[src/rtl/apb_master_bridge_if.sv]
// Command, response and APB4 bus signals of apb_master_bridge.
// master: the bridge's view; slave: the view of whatever drives and observes it.
interface apb_master_bridge_if #(
  parameter int ADDR_W = 32
);
  logic              cmd_valid;
  logic              cmd_ready;
  logic              cmd_write;
  logic [ADDR_W-1:0] cmd_addr;
  logic [31:0]       cmd_wdata;
  logic [3:0]        cmd_strb;
  logic [2:0]        cmd_prot;

  logic              rsp_valid;
  logic              rsp_ready;
  logic [31:0]       rsp_rdata;
  logic              rsp_err;

  logic [ADDR_W-1:0] paddr;
  logic [2:0]        pprot;
  logic              psel;
  logic              penable;
  logic              pwrite;
  logic [31:0]       pwdata;
  logic [3:0]        pstrb;
  logic              pready;
  logic [31:0]       prdata;
  logic              pslverr;

  modport master (
    input  cmd_valid, cmd_write, cmd_addr, cmd_wdata, cmd_strb, cmd_prot,
    output cmd_ready,
    output rsp_valid, rsp_rdata, rsp_err,
    input  rsp_ready,
    output paddr, pprot, psel, penable, pwrite, pwdata, pstrb,
    input  pready, prdata, pslverr
  );

  modport slave (
    output cmd_valid, cmd_write, cmd_addr, cmd_wdata, cmd_strb, cmd_prot,
    input  cmd_ready,
    input  rsp_valid, rsp_rdata, rsp_err,
    output rsp_ready,
    input  paddr, pprot, psel, penable, pwrite, pwdata, pstrb,
    output pready, prdata, pslverr
  );
endinterface

[src/rtl/apb_master_bridge.sv]
// APB4 requester: one valid/ready command becomes one SETUP/ACCESS transfer, answered on rsp.
// Define APB_MASTER_TIMEOUT_EN to abort ACCESS after TIMEOUT_CYCLES wait cycles.
module apb_master_bridge #(
  parameter int ADDR_W         = 32,
  parameter int TIMEOUT_CYCLES = 255
) (
  input  logic                 clk,
  input  logic                 rst,
  apb_master_bridge_if.master  bus,
  output logic                 busy
);

  typedef enum logic [1:0] {IDLE, SETUP, ACCESS, RESP} state_t;

  state_t state;
  logic   timed_out;

  if (TIMEOUT_CYCLES < 1) begin : g_bad_timeout
    $error("apb_master_bridge: TIMEOUT_CYCLES must be at least 1");
  end

  assign bus.cmd_ready = (state == IDLE) && !rst;

`ifdef APB_MASTER_TIMEOUT_EN
  localparam int CNT_W = $clog2(TIMEOUT_CYCLES + 1);
  logic [CNT_W-1:0] wait_cnt;
  // The edge that would count the TIMEOUT_CYCLES-th idle ACCESS cycle aborts instead.
  assign timed_out = (wait_cnt == CNT_W'(TIMEOUT_CYCLES - 1));
`else
  assign timed_out = 1'b0;
`endif

  always_ff @(posedge clk) begin
    if (rst) begin
      state         <= IDLE;
      busy          <= 1'b0;
      bus.psel      <= 1'b0;
      bus.penable   <= 1'b0;
      bus.pwrite    <= 1'b0;
      bus.paddr     <= '0;
      bus.pprot     <= '0;
      bus.pwdata    <= '0;
      bus.pstrb     <= '0;
      bus.rsp_valid <= 1'b0;
      bus.rsp_err   <= 1'b0;
      bus.rsp_rdata <= '0;
`ifdef APB_MASTER_TIMEOUT_EN
      wait_cnt      <= '0;
`endif
    end else begin
      case (state)
        IDLE: begin
          if (bus.cmd_valid) begin
            bus.paddr  <= bus.cmd_addr[ADDR_W-1:0];
            bus.pwrite <= bus.cmd_write;
            bus.pwdata <= bus.cmd_wdata;
            bus.pstrb  <= bus.cmd_write ? bus.cmd_strb : 4'h0;
            bus.pprot  <= bus.cmd_prot;
            bus.psel   <= 1'b1;
            busy       <= 1'b1;
            state      <= SETUP;
          end
        end
        SETUP: begin
          bus.penable <= 1'b1;
`ifdef APB_MASTER_TIMEOUT_EN
          wait_cnt    <= '0;
`endif
          state       <= ACCESS;
        end
        ACCESS: begin
          // pready wins over a timeout landing in the same cycle.
          if (bus.pready) begin
            bus.psel      <= 1'b0;
            bus.penable   <= 1'b0;
            bus.rsp_valid <= 1'b1;
            bus.rsp_err   <= bus.pslverr;
            bus.rsp_rdata <= bus.pwrite ? 32'h0 : bus.prdata;
            state         <= RESP;
          end else if (timed_out) begin
            bus.psel      <= 1'b0;
            bus.penable   <= 1'b0;
            bus.rsp_valid <= 1'b1;
            bus.rsp_err   <= 1'b1;
            bus.rsp_rdata <= 32'h0;
            state         <= RESP;
          end else begin
`ifdef APB_MASTER_TIMEOUT_EN
            wait_cnt <= wait_cnt + 1'b1;
`endif
          end
        end
        RESP: begin
          if (bus.rsp_ready) begin
            bus.rsp_valid <= 1'b0;
            busy          <= 1'b0;
            state         <= IDLE;
          end
        end
        default: state <= IDLE;
      endcase
    end
  end

endmodule

[src/flat_wrapper.sv]
// flat-port wrapper written by rule: the top's interface ports become plain ports
module apb_master_bridge_flat 
#(
  parameter int ADDR_W         = 32,
  parameter int TIMEOUT_CYCLES = 255
)
  (clk, rst, busy, bus_cmd_valid, bus_cmd_write, bus_cmd_addr, bus_cmd_wdata, bus_cmd_strb, bus_cmd_prot, bus_cmd_ready, bus_rsp_valid, bus_rsp_rdata, bus_rsp_err, bus_rsp_ready, bus_paddr, bus_pprot, bus_psel, bus_penable, bus_pwrite, bus_pwdata, bus_pstrb, bus_pready, bus_prdata, bus_pslverr);
  apb_master_bridge_if #(.ADDR_W(ADDR_W)) bus_i ();
  input  logic clk;
  input  logic rst;
  output logic busy;
  input wire logic [$bits(bus_i.cmd_valid)-1:0] bus_cmd_valid;
  input wire logic [$bits(bus_i.cmd_write)-1:0] bus_cmd_write;
  input wire logic [$bits(bus_i.cmd_addr)-1:0] bus_cmd_addr;
  input wire logic [$bits(bus_i.cmd_wdata)-1:0] bus_cmd_wdata;
  input wire logic [$bits(bus_i.cmd_strb)-1:0] bus_cmd_strb;
  input wire logic [$bits(bus_i.cmd_prot)-1:0] bus_cmd_prot;
  output wire logic [$bits(bus_i.cmd_ready)-1:0] bus_cmd_ready;
  output wire logic [$bits(bus_i.rsp_valid)-1:0] bus_rsp_valid;
  output wire logic [$bits(bus_i.rsp_rdata)-1:0] bus_rsp_rdata;
  output wire logic [$bits(bus_i.rsp_err)-1:0] bus_rsp_err;
  input wire logic [$bits(bus_i.rsp_ready)-1:0] bus_rsp_ready;
  output wire logic [$bits(bus_i.paddr)-1:0] bus_paddr;
  output wire logic [$bits(bus_i.pprot)-1:0] bus_pprot;
  output wire logic [$bits(bus_i.psel)-1:0] bus_psel;
  output wire logic [$bits(bus_i.penable)-1:0] bus_penable;
  output wire logic [$bits(bus_i.pwrite)-1:0] bus_pwrite;
  output wire logic [$bits(bus_i.pwdata)-1:0] bus_pwdata;
  output wire logic [$bits(bus_i.pstrb)-1:0] bus_pstrb;
  input wire logic [$bits(bus_i.pready)-1:0] bus_pready;
  input wire logic [$bits(bus_i.prdata)-1:0] bus_prdata;
  input wire logic [$bits(bus_i.pslverr)-1:0] bus_pslverr;
  assign bus_i.cmd_valid = bus_cmd_valid;
  assign bus_i.cmd_write = bus_cmd_write;
  assign bus_i.cmd_addr = bus_cmd_addr;
  assign bus_i.cmd_wdata = bus_cmd_wdata;
  assign bus_i.cmd_strb = bus_cmd_strb;
  assign bus_i.cmd_prot = bus_cmd_prot;
  assign bus_cmd_ready = bus_i.cmd_ready;
  assign bus_rsp_valid = bus_i.rsp_valid;
  assign bus_rsp_rdata = bus_i.rsp_rdata;
  assign bus_rsp_err = bus_i.rsp_err;
  assign bus_i.rsp_ready = bus_rsp_ready;
  assign bus_paddr = bus_i.paddr;
  assign bus_pprot = bus_i.pprot;
  assign bus_psel = bus_i.psel;
  assign bus_penable = bus_i.penable;
  assign bus_pwrite = bus_i.pwrite;
  assign bus_pwdata = bus_i.pwdata;
  assign bus_pstrb = bus_i.pstrb;
  assign bus_i.pready = bus_pready;
  assign bus_i.prdata = bus_prdata;
  assign bus_i.pslverr = bus_pslverr;
  apb_master_bridge #(.ADDR_W(ADDR_W), .TIMEOUT_CYCLES(TIMEOUT_CYCLES)) u_core (.clk(clk), .rst(rst), .bus(bus_i), .busy(busy));
endmodule
[config.mk]
export PLATFORM = ihp-sg13g2
export DESIGN_NAME = apb_master_bridge_flat
export DESIGN_NICKNAME = d
export VERILOG_FILES = /design/src/rtl/apb_master_bridge_if.sv /design/src/rtl/apb_master_bridge.sv /design/src/flat_wrapper.sv
export SDC_FILE = /design/constraint.sdc
export NUM_CORES = 1
export LEC_CHECK = 0
export BUFFER_PORTS_ARGS = -buffer_cell sg13g2_buf_2
export CAP_MARGIN = 20
export CORE_MARGIN = 20
export CORE_UTILIZATION = 55
export DETAILED_ROUTE_END_ITERATION = 10
export PLACE_DENSITY = 0.88
export SKIP_CTS_REPAIR_TIMING = 1
export SYNTH_ARGS = -nofsm -noshare
export SYNTH_HDL_FRONTEND = slang
export SYNTH_SLANG_ARGS = --single-unit
[constraint.sdc]
create_clock -name clk -period 1.8 [get_ports clk]
set_clock_uncertainty 0.2 [all_clocks]
set_input_delay 0.36 -clock clk [delete_from_list [all_inputs] [get_ports clk]]
set_output_delay 0.36 -clock clk [all_outputs]
set_load 0.01 [all_outputs]
Word-level counts from Yosys, hierarchy flattened --
Index checks and enable logic that the tools add are counted.
Storage, ports and cells: register bits 111, input port bits 110, output and inout bits 110, logic and storage cells 48
Cells by class: eq/ne operators 6, mux-type cells 16, reductions and logical operators 14
Operators with widths (count):
- two-way mux 32 bit | 2
- AND reduction 3 bit | 4
- one-hot mux 1 bit (2 select lines) | 4
- one-hot mux 2 bit (4 select lines) | 1
- nonzero test 2 bit | 4
- two-way mux 2 bit | 3
- != test 2 bit (second input constant) | 3
- AND reduction 2 bit | 3
- two-way mux 1 bit | 5
- == test 2 bit (second input constant) | 2
- two-way mux 4 bit | 1
- == test 2 x 1 -> 1 bit (second input constant) | 1
- zero test 2 bit | 1
- logical AND 1 bit | 1
- zero test 1 bit | 1

Longest topological paths before layout --
Gate-level depths: netlist of run 1.
word-level depth 3, depth in mapped cells 7, gate-level depth less buffers 3

Least setup slack after synthesis of run 1 --
No wires, ideal clock.
path kind input -> output, start point in rst, end point out bus_cmd_ready, arrival time 0.822 ns, setup slack 0.418 ns, stages on the path 4, buffers on the path 3, cell sequence buf_4 buf_2 buf_1 nor3_1
Between the ends: cells in the longest elaborated chain, start to end 2
Ends and longest elaborated chain:
- start: declaration | line flat_wrapper.sv:10 | input logic rst;
- zero test 1 bit | line apb_master_bridge.sv:22 | assign bus.cmd_ready = (state == IDLE) && !rst;
- logical AND 1 bit | line apb_master_bridge.sv:22
- end: declaration | line flat_wrapper.sv:18 | output wire logic [$bits(bus_i.cmd_ready)-1:0] bus_cmd_ready;
No other way between the ends.

Final worst setup path of run 1 --
start point reg u_core.state[1], end point out bus_cmd_ready
Between the ends: cells in the longest elaborated chain, start to end 2
Ends and longest elaborated chain:
- start: declaration | line apb_master_bridge.sv:15 | state_t state;
- start signal: assignment | line apb_master_bridge.sv:35 | state <= IDLE;
- start signal: assignment | line apb_master_bridge.sv:61 | state <= SETUP;
- start signal: assignment | line apb_master_bridge.sv:69 | state <= ACCESS;
- zero test 2 bit | line apb_master_bridge.sv:22
- logical AND 1 bit | line apb_master_bridge.sv:22
No other way between the ends.

==> results of run 1 <==
## area by class of cell
cell class | count | area, um2 | share of cell area
clock buffers | 17 | 391.9 | 0.02985
clock inverters | 1 | 5.443 | 0.0004145
inverters | 1 | 5.443 | 0.0004145
multi-input cells | 368 | 3935 | 0.2997
flip-flops and latches | 111 | 5438 | 0.4141
tie cells | 111 | 805.6 | 0.06135
repair buffers | 288 | 2549 | 0.1941
## metrics by stage
stage          instance area (um2)  setup WS, ps  cells  hold slack [ps]  total power [uW]
2_1_floorplan                10770         418.4    634            98.39              4073
3_3_place_gp                 12680         291.5    876            81.30              4285
3_5_place_dp                 12680         238.3    876            88.89              4313
4_1_cts                      13080         163.0    894           -14.96              5548
5_1_grt                      13130         101.6    897            5.115              5699
6_report                     13130         211.1    897            30.61              5521
## worst max-delay path: cells and delay by family, from the launching register on
kind / cells / cell delay (ps)
buffers and inverters: 2 / 300
DFF: 1 / 220
and+or+nand+nor: 1 / 180
## state kept, by name (all words and copies together), names as in the netlist, 2 cells and up
register,cells
u_core.bus.pwdata,32
u_core.bus.pstrb,4
u_core.bus.paddr,32
u_core.state,2
u_core.bus.pprot,3
u_core.bus.rsp_rdata,32
## cells in the final DEF (no fill, tap or decap)
| master | netlist | layout |
|---|---|---|
| nand2b_2 | 1 | 1 |
| dlygate4sd3_1 | 0 | 3 |
| nor2b_1 | 171 | 171 |
| nor4_1 | 1 | 1 |
| buf_8 | 6 | 17 |
| a21oi_1 | 38 | 38 |
| inv_1 | 1 | 2 |
| nand2_1 | 34 | 34 |
| and3_1 | 1 | 1 |
| buf_2 | 5 | 225 |
| buf_1 | 26 | 58 |
| nand2b_1 | 30 | 30 |
| o21ai_1 | 8 | 8 |
| a21o_1 | 2 | 2 |
| nor2_2 | 1 | 1 |
| tiehi | 1 | 111 |
| dfrbpq_1 | 111 | 111 |
| nand4_1 | 4 | 4 |
| nand3b_1 | 3 | 3 |
| nor2_1 | 3 | 3 |
| nor3_1 | 2 | 2 |
| buf_4 | 2 | 2 |
| mux2_1 | 69 | 69 |
## power breakdown
group / total (uW) / internal (uW) / switching, uW
Clock: 1240 / 672 / 565
Sequential: 3580 / 3530 / 54.0
Combinational: 704 / 393 / 311
## worst max-delay path by stage
stage | to | cells after the start | start
after detailed placement | u_core.bus.pwdata[7] | 6 | bus_cmd_valid
final | bus_cmd_ready | 3 | u_core.state[1]
after CTS | bus_cmd_ready | 3 | u_core.state[1]
after global placement | u_core.bus.pwdata[9] | 6 | bus_cmd_valid
after global routing | bus_cmd_ready | 3 | u_core.state[1]
after floorplan | bus_cmd_ready | 4 | rst
## logic make-up (layout without fill, tap and decap cells)
| group | Yosys count | after routing | synth area share |
|---|---|---|---|
| AOI/OAI and AO/OA | 48 | 48 | 0.04440 |
| buffers and inverters | 44 | 307 | 0.05932 |
| DFF | 111 | 111 | 0.5453 |
| muxes | 69 | 69 | 0.1255 |
| other | 1 | 111 | 0.0007278 |
| and+or+nand+nor | 251 | 251 | 0.2247 |
## metal layers
layer / vias up / global-route usage / part of all wire
Metal1: 2424 / - / -
Metal2: 2036 / 0.2607 / 0.56
Metal3: 75 / 0.1478 / 0.42
Metal4: 0 / 0.001032 / 0.020
Metal5: - / 0 / 0
==> out/results.ini, run 1 <==
[outcome]
status = finished, violations left
violations = max-fanout violations

[clocking]
htreeDepth = 4
cts_num_sinks = 111
cts_made_buffers = 17
tritoncts = built
clk_pin_slew_ps = 40
insertion_delay_ps = 330
root_buffer = buf_4
clockBufferDepth = 2

[worst_setup_path]
slowest_delay_ps = 220
end_kind = output pin
slowest_stage = dfrbpq_1
critical_path_class = register to output pin
crit_path_max_fanout = 8
rr_worst_depth = 5
crit_chain = buf_1, nor3_1, buf_2
r2r_slack_ps = 400
arrival_ps = 1030
timing.rr.start = u_core.state[1]
startpoint_type = register
worstPathRequired_ps = 1240
reg2reg_to = u_core.bus.pwdata[10]

[power_and_ir_drop]
ir_drop_uv = 6422
cellPowerDensity_mw_per_mm2 = 420.5
p_leak_uw = 0.3544

[global_route]
first_global_vias = 4816
grt_pass1_wl_um = 34140
grt_util_all_layers = 0.09901
grt-ovfl-total = 0
grt_max_degree = 17
antenna_found_initial = 0

[sta]
setup_viol = 0
min_period_over_period = 0.8827
fin_tns_setup_ps = 0
max_freq_mhz = 629.4
slew_violations = 0
relSlewSlack = 0.8924
rsz0062_at_grt = no
worst_slew_pin_slew_ps = 269.9
hold_viol = 0
period_needed_ps = 1589
drv_fanout = 1

[logic_synthesis]
yosysMostFrequentCell = nor2b_1
synth_ff_type = dfrbpq_1
yosysSeqAreaShare = 0.5453
synth_area_leaders = dfrbpq_1 55%, nor2b_1 16%, mux2_1 13%
synth_commonest_cells = 171 x nor2b_1, 111 x dfrbpq_1, 69 x mux2_1, 38 x a21oi_1, 34 x nand2_1
ys_warn_count = 1
postSynthCellCount = 524
synth-seq-cells = 111
yosysUniqueCellTypes = 23
syn_area_per_cell_um2 = 19.03
syn_area_mm2 = 0.009972
yosys.area.top_type = dfrbpq_1
netlist.area_leader.share = 0.5453

[routing]
routedLengthmetal2_um = 12780
initialDrtViolationCount = 263
firstDrtPassIters = 4
dr_wl_metal3_um = 9601
drcViolationCount = 0
wl_per_cell_um = 25.45
ant_nets = 0
wirelength_um = 22830
dr_wl_metal4_um = 451
vias_per_cell = 5.056
vias = 4535

[place]
gp_congestion = 0.5933
io_buffers = 219
hpwl_um = 19210

[finish]
final_nets = 1008
num_antenna_cells = 0
n_fill_cell = 717
area_growth_pct = 31.68
final_util = 0.7602
drive_gt1_frac = 0.2742

[floorplanning]
die_area_mm2 = 0.03050
die_h_um = 174.7
row_count = 34
io_pins = 220
coreArea_mm2 = 0.01727
die_x_um = 174.7
start_util = 0.5773
n_tap_cell = 0

[worst_hold_path]
hold_path_end = u_core.bus.pstrb[1]
min_path_type = input port to register
hold_start = bus_cmd_strb[1]
holdPathStages = 3

[run]
maxCapViolCount = 0

No activity file was read; power rests on OpenSTA's default activity.
==> run 2, diff against run 1 <==
- CAP_MARGIN: 20 -> default
- CORE_MARGIN: 20 -> default
==> run 2 against run 1 <==
The run still ends with max-fanout violations unresolved. First-iteration DRC count down 27%. Worst hold slack worse by 8.1 ps. Total power about the same. Largest cell class unchanged.
==> out/results.ini, run 2 (synthesized netlist as in run 1, its figures left out) <==
[outcome]
violations = max-fanout violations
status = finished, violations left

[finish]
fin_area_mm2 = 0.01311
final_nets = 1005
stdcell_count = 894
final_util = 0.7397
drive_gt1_frac = 0.2819
area_growth_pct = 31.42
reg_top3 = u_core.bus.paddr: 32 flops, u_core.bus.pwdata: 32 flops, u_core.bus.rsp_rdata: 32 flops
layout_commonest_cell = buf_2
layout_common_cells = 232 x buf_2, 171 x nor2b_1, 111 x dfrbpq_1, 111 x tiehi, 69 x mux2_1
n_fill_cell = 743
num_antenna_cells = 0

[floorplanning]
die_h_um = 169.7
die_x_um = 169.7
n_tap_cell = 0
coreArea_mm2 = 0.01772
die_area_mm2 = 0.02878
row_count = 35
io_pins = 220
start_util = 0.5628

[sta]
min_period_over_period = 0.8514
worst_slew_pin_slew_ps = 251.2
relSlewSlack = 0.8998
max_freq_mhz = 652.5
slew_violations = 0
fin_tns_setup_ps = 0
rsz0062_at_grt = no
hold_viol = 0
setup_viol = 0
drv_fanout = 1
period_needed_ps = 1532

[worst_setup_path]
arrival_ps = 970
critical_path_class = register to output pin
r2r_slack_ps = 460
worstPathRequired_ps = 1240
cp-endpoint = bus_cmd_ready
crit_path_max_fanout = 8
timing.rr.start = u_core.state[0]
end_kind = output pin
startpoint_type = register
reg2reg_to = u_core.bus.paddr[22]
cp-startpoint = u_core.state[1]
rr_worst_depth = 5

[worst_hold_path]
min_path_type = input port to register

[routing]
dr_wl_metal3_um = 9171
initialDrtViolationCount = 193
vias_per_cell = 4.941
dr_wl_metal4_um = 187
wirelength_um = 21460
ant_nets = 0
drcViolationCount = 0
vias = 4417
routedLengthmetal2_um = 12100
wl_per_cell_um = 24.00
firstDrtPassIters = 4

[clocking]
clockBufferDepth = 2
tritoncts = built
htreeDepth = 4
root_buffer = buf_4
cts_num_sinks = 111
cts_made_buffers = 17
insertion_delay_ps = 330
clk_pin_slew_ps = 40

[power_and_ir_drop]
power_uw = 5516
p_leak_uw = 0.3853
cellPowerDensity_mw_per_mm2 = 420.9
ir_drop_uv = 3318

[global_route]
grt_max_degree = 17
grt_pass1_wl_um = 33210
grt_util_all_layers = 0.1012
antenna_found_initial = 0
grt-ovfl-total = 0
first_global_vias = 4797

[place]
io_buffers = 219
hpwl_um = 17920
gp_congestion = 0.5662
placedInstanceArea_mm2 = 0.01266
place_inst = 873

[run]
maxCapViolCount = 0

==> run 2: critical path, cell delays in order (launching register included) <==
cell,delay [ps]
dfrbpq_1,250
buf_2,140
nor3_1,130
buf_2,120
==> run 2: how the worst min path moves through the flow <==
| stage | from | end | slack, ps | cells past startpoint |
|---|---|---|---|---|
| finish | bus_cmd_strb[1] | u_core.bus.pstrb[1] | 20 | 3 |
| global placement | u_core.bus.rsp_rdata[10] | u_core.bus.rsp_rdata[10] | 80 | 2 |
| global route | bus_cmd_strb[1] | u_core.bus.pstrb[1] | 9 | 3 |
| detailed placement | u_core.bus.rsp_rdata[12] | u_core.bus.rsp_rdata[12] | 90 | 2 |
| floorplan | u_core.bus.rsp_rdata[2] | u_core.bus.rsp_rdata[2] | 100 | 2 |
| CTS | bus_prdata[21] | u_core.bus.rsp_rdata[21] | -10 | 3 |
==> run 2: metrics by stage <==
stage	hold slack [ps]	worst slack (ps)
6_report	22.50	267.5
5_1_grt	9.273	200.2
4_1_cts	-11.47	249.8
3_5_place_dp	87.42	236.6
3_3_place_gp	80.78	274.6
2_1_floorplan	98.39	418.4
==> run 2: where the power goes <==
group	total (uW)	internal [uW]	switching, uW
registers	3590	3530	58.6
clock network	1240	672	570
logic	689	390	298
total	5520	4590	927
==> run 2: area by class of cell <==
type                       instances  area [um2]  share of cell area
sequential                       111        5438              0.4149
clock buffer                      17       391.9             0.02990
multi-input combinational        368        3935              0.3003
timing repair buffer             285        2524              0.1926
inverter                           1       5.443           0.0004153
clock inverter                     1       5.443           0.0004153
tie                              111       805.6             0.06147
==> run 2: layer usage <==
layer,track usage,vias to the layer above,part of all wire
Metal5,0,-,0
Metal4,0,0,0.0087
Metal3,0.1562,51,0.43
Metal2,0.2599,1952,0.56
Metal1,-,2414,-
==> run 3, diff against run 2 <==
- ABC_AREA: default -> 1
- CORE_UTILIZATION: 55 -> 54
- PLACE_DENSITY: 0.88 -> 0.87
- TNS_END_PERCENT: default -> 1
==> run 3 against run 2 <==
The run still ends with max-fanout violations unresolved. Combinational power grew 18%. Wire length rose by 3.0%. First-iteration DRC count up 18%. Utilization down 0.33 points. Largest power group unchanged.
==> out/results.ini, run 3 <==
[outcome]
status = finished, violations left
violations = max-fanout violations

[place]
io_buffers = 219
gp_congestion = 0.5795
hpwl_um = 18140

[clocking]
clockBufferDepth = 2
tritoncts = built
insertion_delay_ps = 330
cts_made_buffers = 17
cts_num_sinks = 111
root_buffer = buf_4
htreeDepth = 4
clk_pin_slew_ps = 40

[worst_setup_path]
reg2reg_to = u_core.bus.paddr[21]
worstPathRequired_ps = 1240
crit_path_max_fanout = 6
cp-endpoint = bus_cmd_ready
cp-startpoint = rst
arrival_ps = 1040
r2r_slack_ps = 310
timing.rr.start = u_core.state[1]
rr_worst_depth = 7
startpoint_type = input port
end_kind = output pin
critical_path_class = input port to output pin

[logic_synthesis]
yosysSeqAreaShare = 0.5620
synth_commonest_cells = 146 x nand2_1, 138 x nor2_1, 111 x dfrbpq_1, 68 x nand3b_1, 39 x nand3_1
synth.area.mux_share = 0
yosys.area.top_type = dfrbpq_1
postSynthCellCount = 609
synth_ff_type = dfrbpq_1
syn_area_per_cell_um2 = 15.89
syn_area_mm2 = 0.009676
netlist.area_leader.share = 0.5620
synth-xor-area-share = 0
synth_compound_area_frac = 0.009376
yosysUniqueCellTypes = 18
synth_comb_area_leader = simple AND/OR/NAND/NOR gates
yosysMostFrequentCell = nand2_1
synth-seq-cells = 111
yosys.area_share.simple = 0.3763
synth_area_leaders = dfrbpq_1 56%, nand2_1 11%, nor2_1 10%
ys_warn_count = 1

[finish]
reg_top3 = u_core.bus.paddr: 32 flops, u_core.bus.pwdata: 32 flops, u_core.bus.rsp_rdata: 32 flops
area_growth_pct = 34.35
drive_gt1_frac = 0.2515
layout_common_cells = 224 x buf_2, 146 x nand2_1, 138 x nor2_1, 111 x dfrbpq_1, 111 x tiehi
n_fill_cell = 816
num_antenna_cells = 0
final_util = 0.7364
final_nets = 1093
layout_commonest_cell = buf_2

[sta]
rsz0062_at_grt = no
hold_viol = 0
fin_tns_setup_ps = 0
whs_ps = 51.84
worst_slew_pin_slew_ps = 189.2
max_freq_mhz = 626.2
setup_viol = 0
min_period_over_period = 0.8871
drv_fanout = 1
period_needed_ps = 1597
slew_violations = 0
relSlewSlack = 0.9245

[floorplanning]
die_area_mm2 = 0.02851
n_tap_cell = 0
die_x_um = 168.9
die_h_um = 168.9
row_count = 35
start_util = 0.5481
coreArea_mm2 = 0.01765
io_pins = 220

[run]
maxCapViolCount = 0

[power_and_ir_drop]
p_leak_uw = 0.3670
cellPowerDensity_mw_per_mm2 = 442.0
ir_drop_uv = 3621

[routing]
vias = 4787
firstDrtPassIters = 5
wl_per_cell_um = 22.49
drcViolationCount = 0
ant_nets = 0
vias_per_cell = 4.875
initialDrtViolationCount = 228
wirelength_um = 22090

[global_route]
grt_max_degree = 17
first_global_vias = 4993
grt_util_all_layers = 0.1034
antenna_found_initial = 0
grt-ovfl-total = 0
grt_pass1_wl_um = 33390

[worst_hold_path]
holdPathStages = 4
hold_start = bus_prdata[20]
min_path_type = input port to register

[run 3: through the flow]
| stage | worst slack (ps) | instance area, um2 | total power [uW] | std cells |
|---|---|---|---|---|
| 5_1_grt | 133.6 | 13000 | 5967 | 982 |
| 6_report | 203.2 | 13000 | 5746 | 982 |
| 3_3_place_gp | 321.1 | 12570 | 4505 | 962 |
| 4_1_cts | 265.6 | 12970 | 5772 | 980 |
| 2_1_floorplan | 538.2 | 10470 | 4171 | 719 |
| 3_5_place_dp | 273.8 | 12570 | 4528 | 962 |
[run 3: where the power goes]
part / total [uW] / internal, uW / switching, uW
Clock: 1250 / 673 / 573
Sequential: 3690 / 3610 / 75.1
Combinational: 816 / 360 / 456
Total: 5750 / 4640 / 1100
[run 3: critical path, cell delays in order]
cell and delay [ps]:
dlygate4sd3_1 360, buf_2 110, nor2_1 100, buf_2 110
[run 3: area by class of cell]
class / count / area (um2) / share of cell area
clock inverter: 1 / 5.443 / 0.0004187
multi-input combinational: 440 / 3732 / 0.2871
timing repair buffer: 292 / 2567 / 0.1975
clock buffer: 17 / 391.9 / 0.03015
inverter: 10 / 59.88 / 0.004606
sequential: 111 / 5438 / 0.4183
tie: 111 / 805.6 / 0.06197
[run 3: cells by family after synthesis]
family / count (synthesis)
flip-flops: 111
AND/OR/NAND/NOR: 430
other: 1
AO/OA/AOI/OAI: 10
buffers and inverters: 57
[run 3: how the worst min path moves through the flow]
stage,slack [ps],end
6_report,50,u_core.bus.rsp_rdata[20]
5_1_grt,20,u_core.bus.rsp_rdata[28]
2_1_floorplan,90,u_core.bus.penable
4_1_cts,-10,u_core.bus.rsp_valid
3_3_place_gp,90,u_core.bus.penable
3_5_place_dp,90,u_core.bus.rsp_rdata[30]
[run 3: per-layer routing]
metal	vias to the layer above	track usage	routed length, um
Metal5	-	0	0
Metal4	0	0	464
Metal3	78	0.1611	9905
Metal2	2060	0.2639	11720
Metal1	2649	-	-
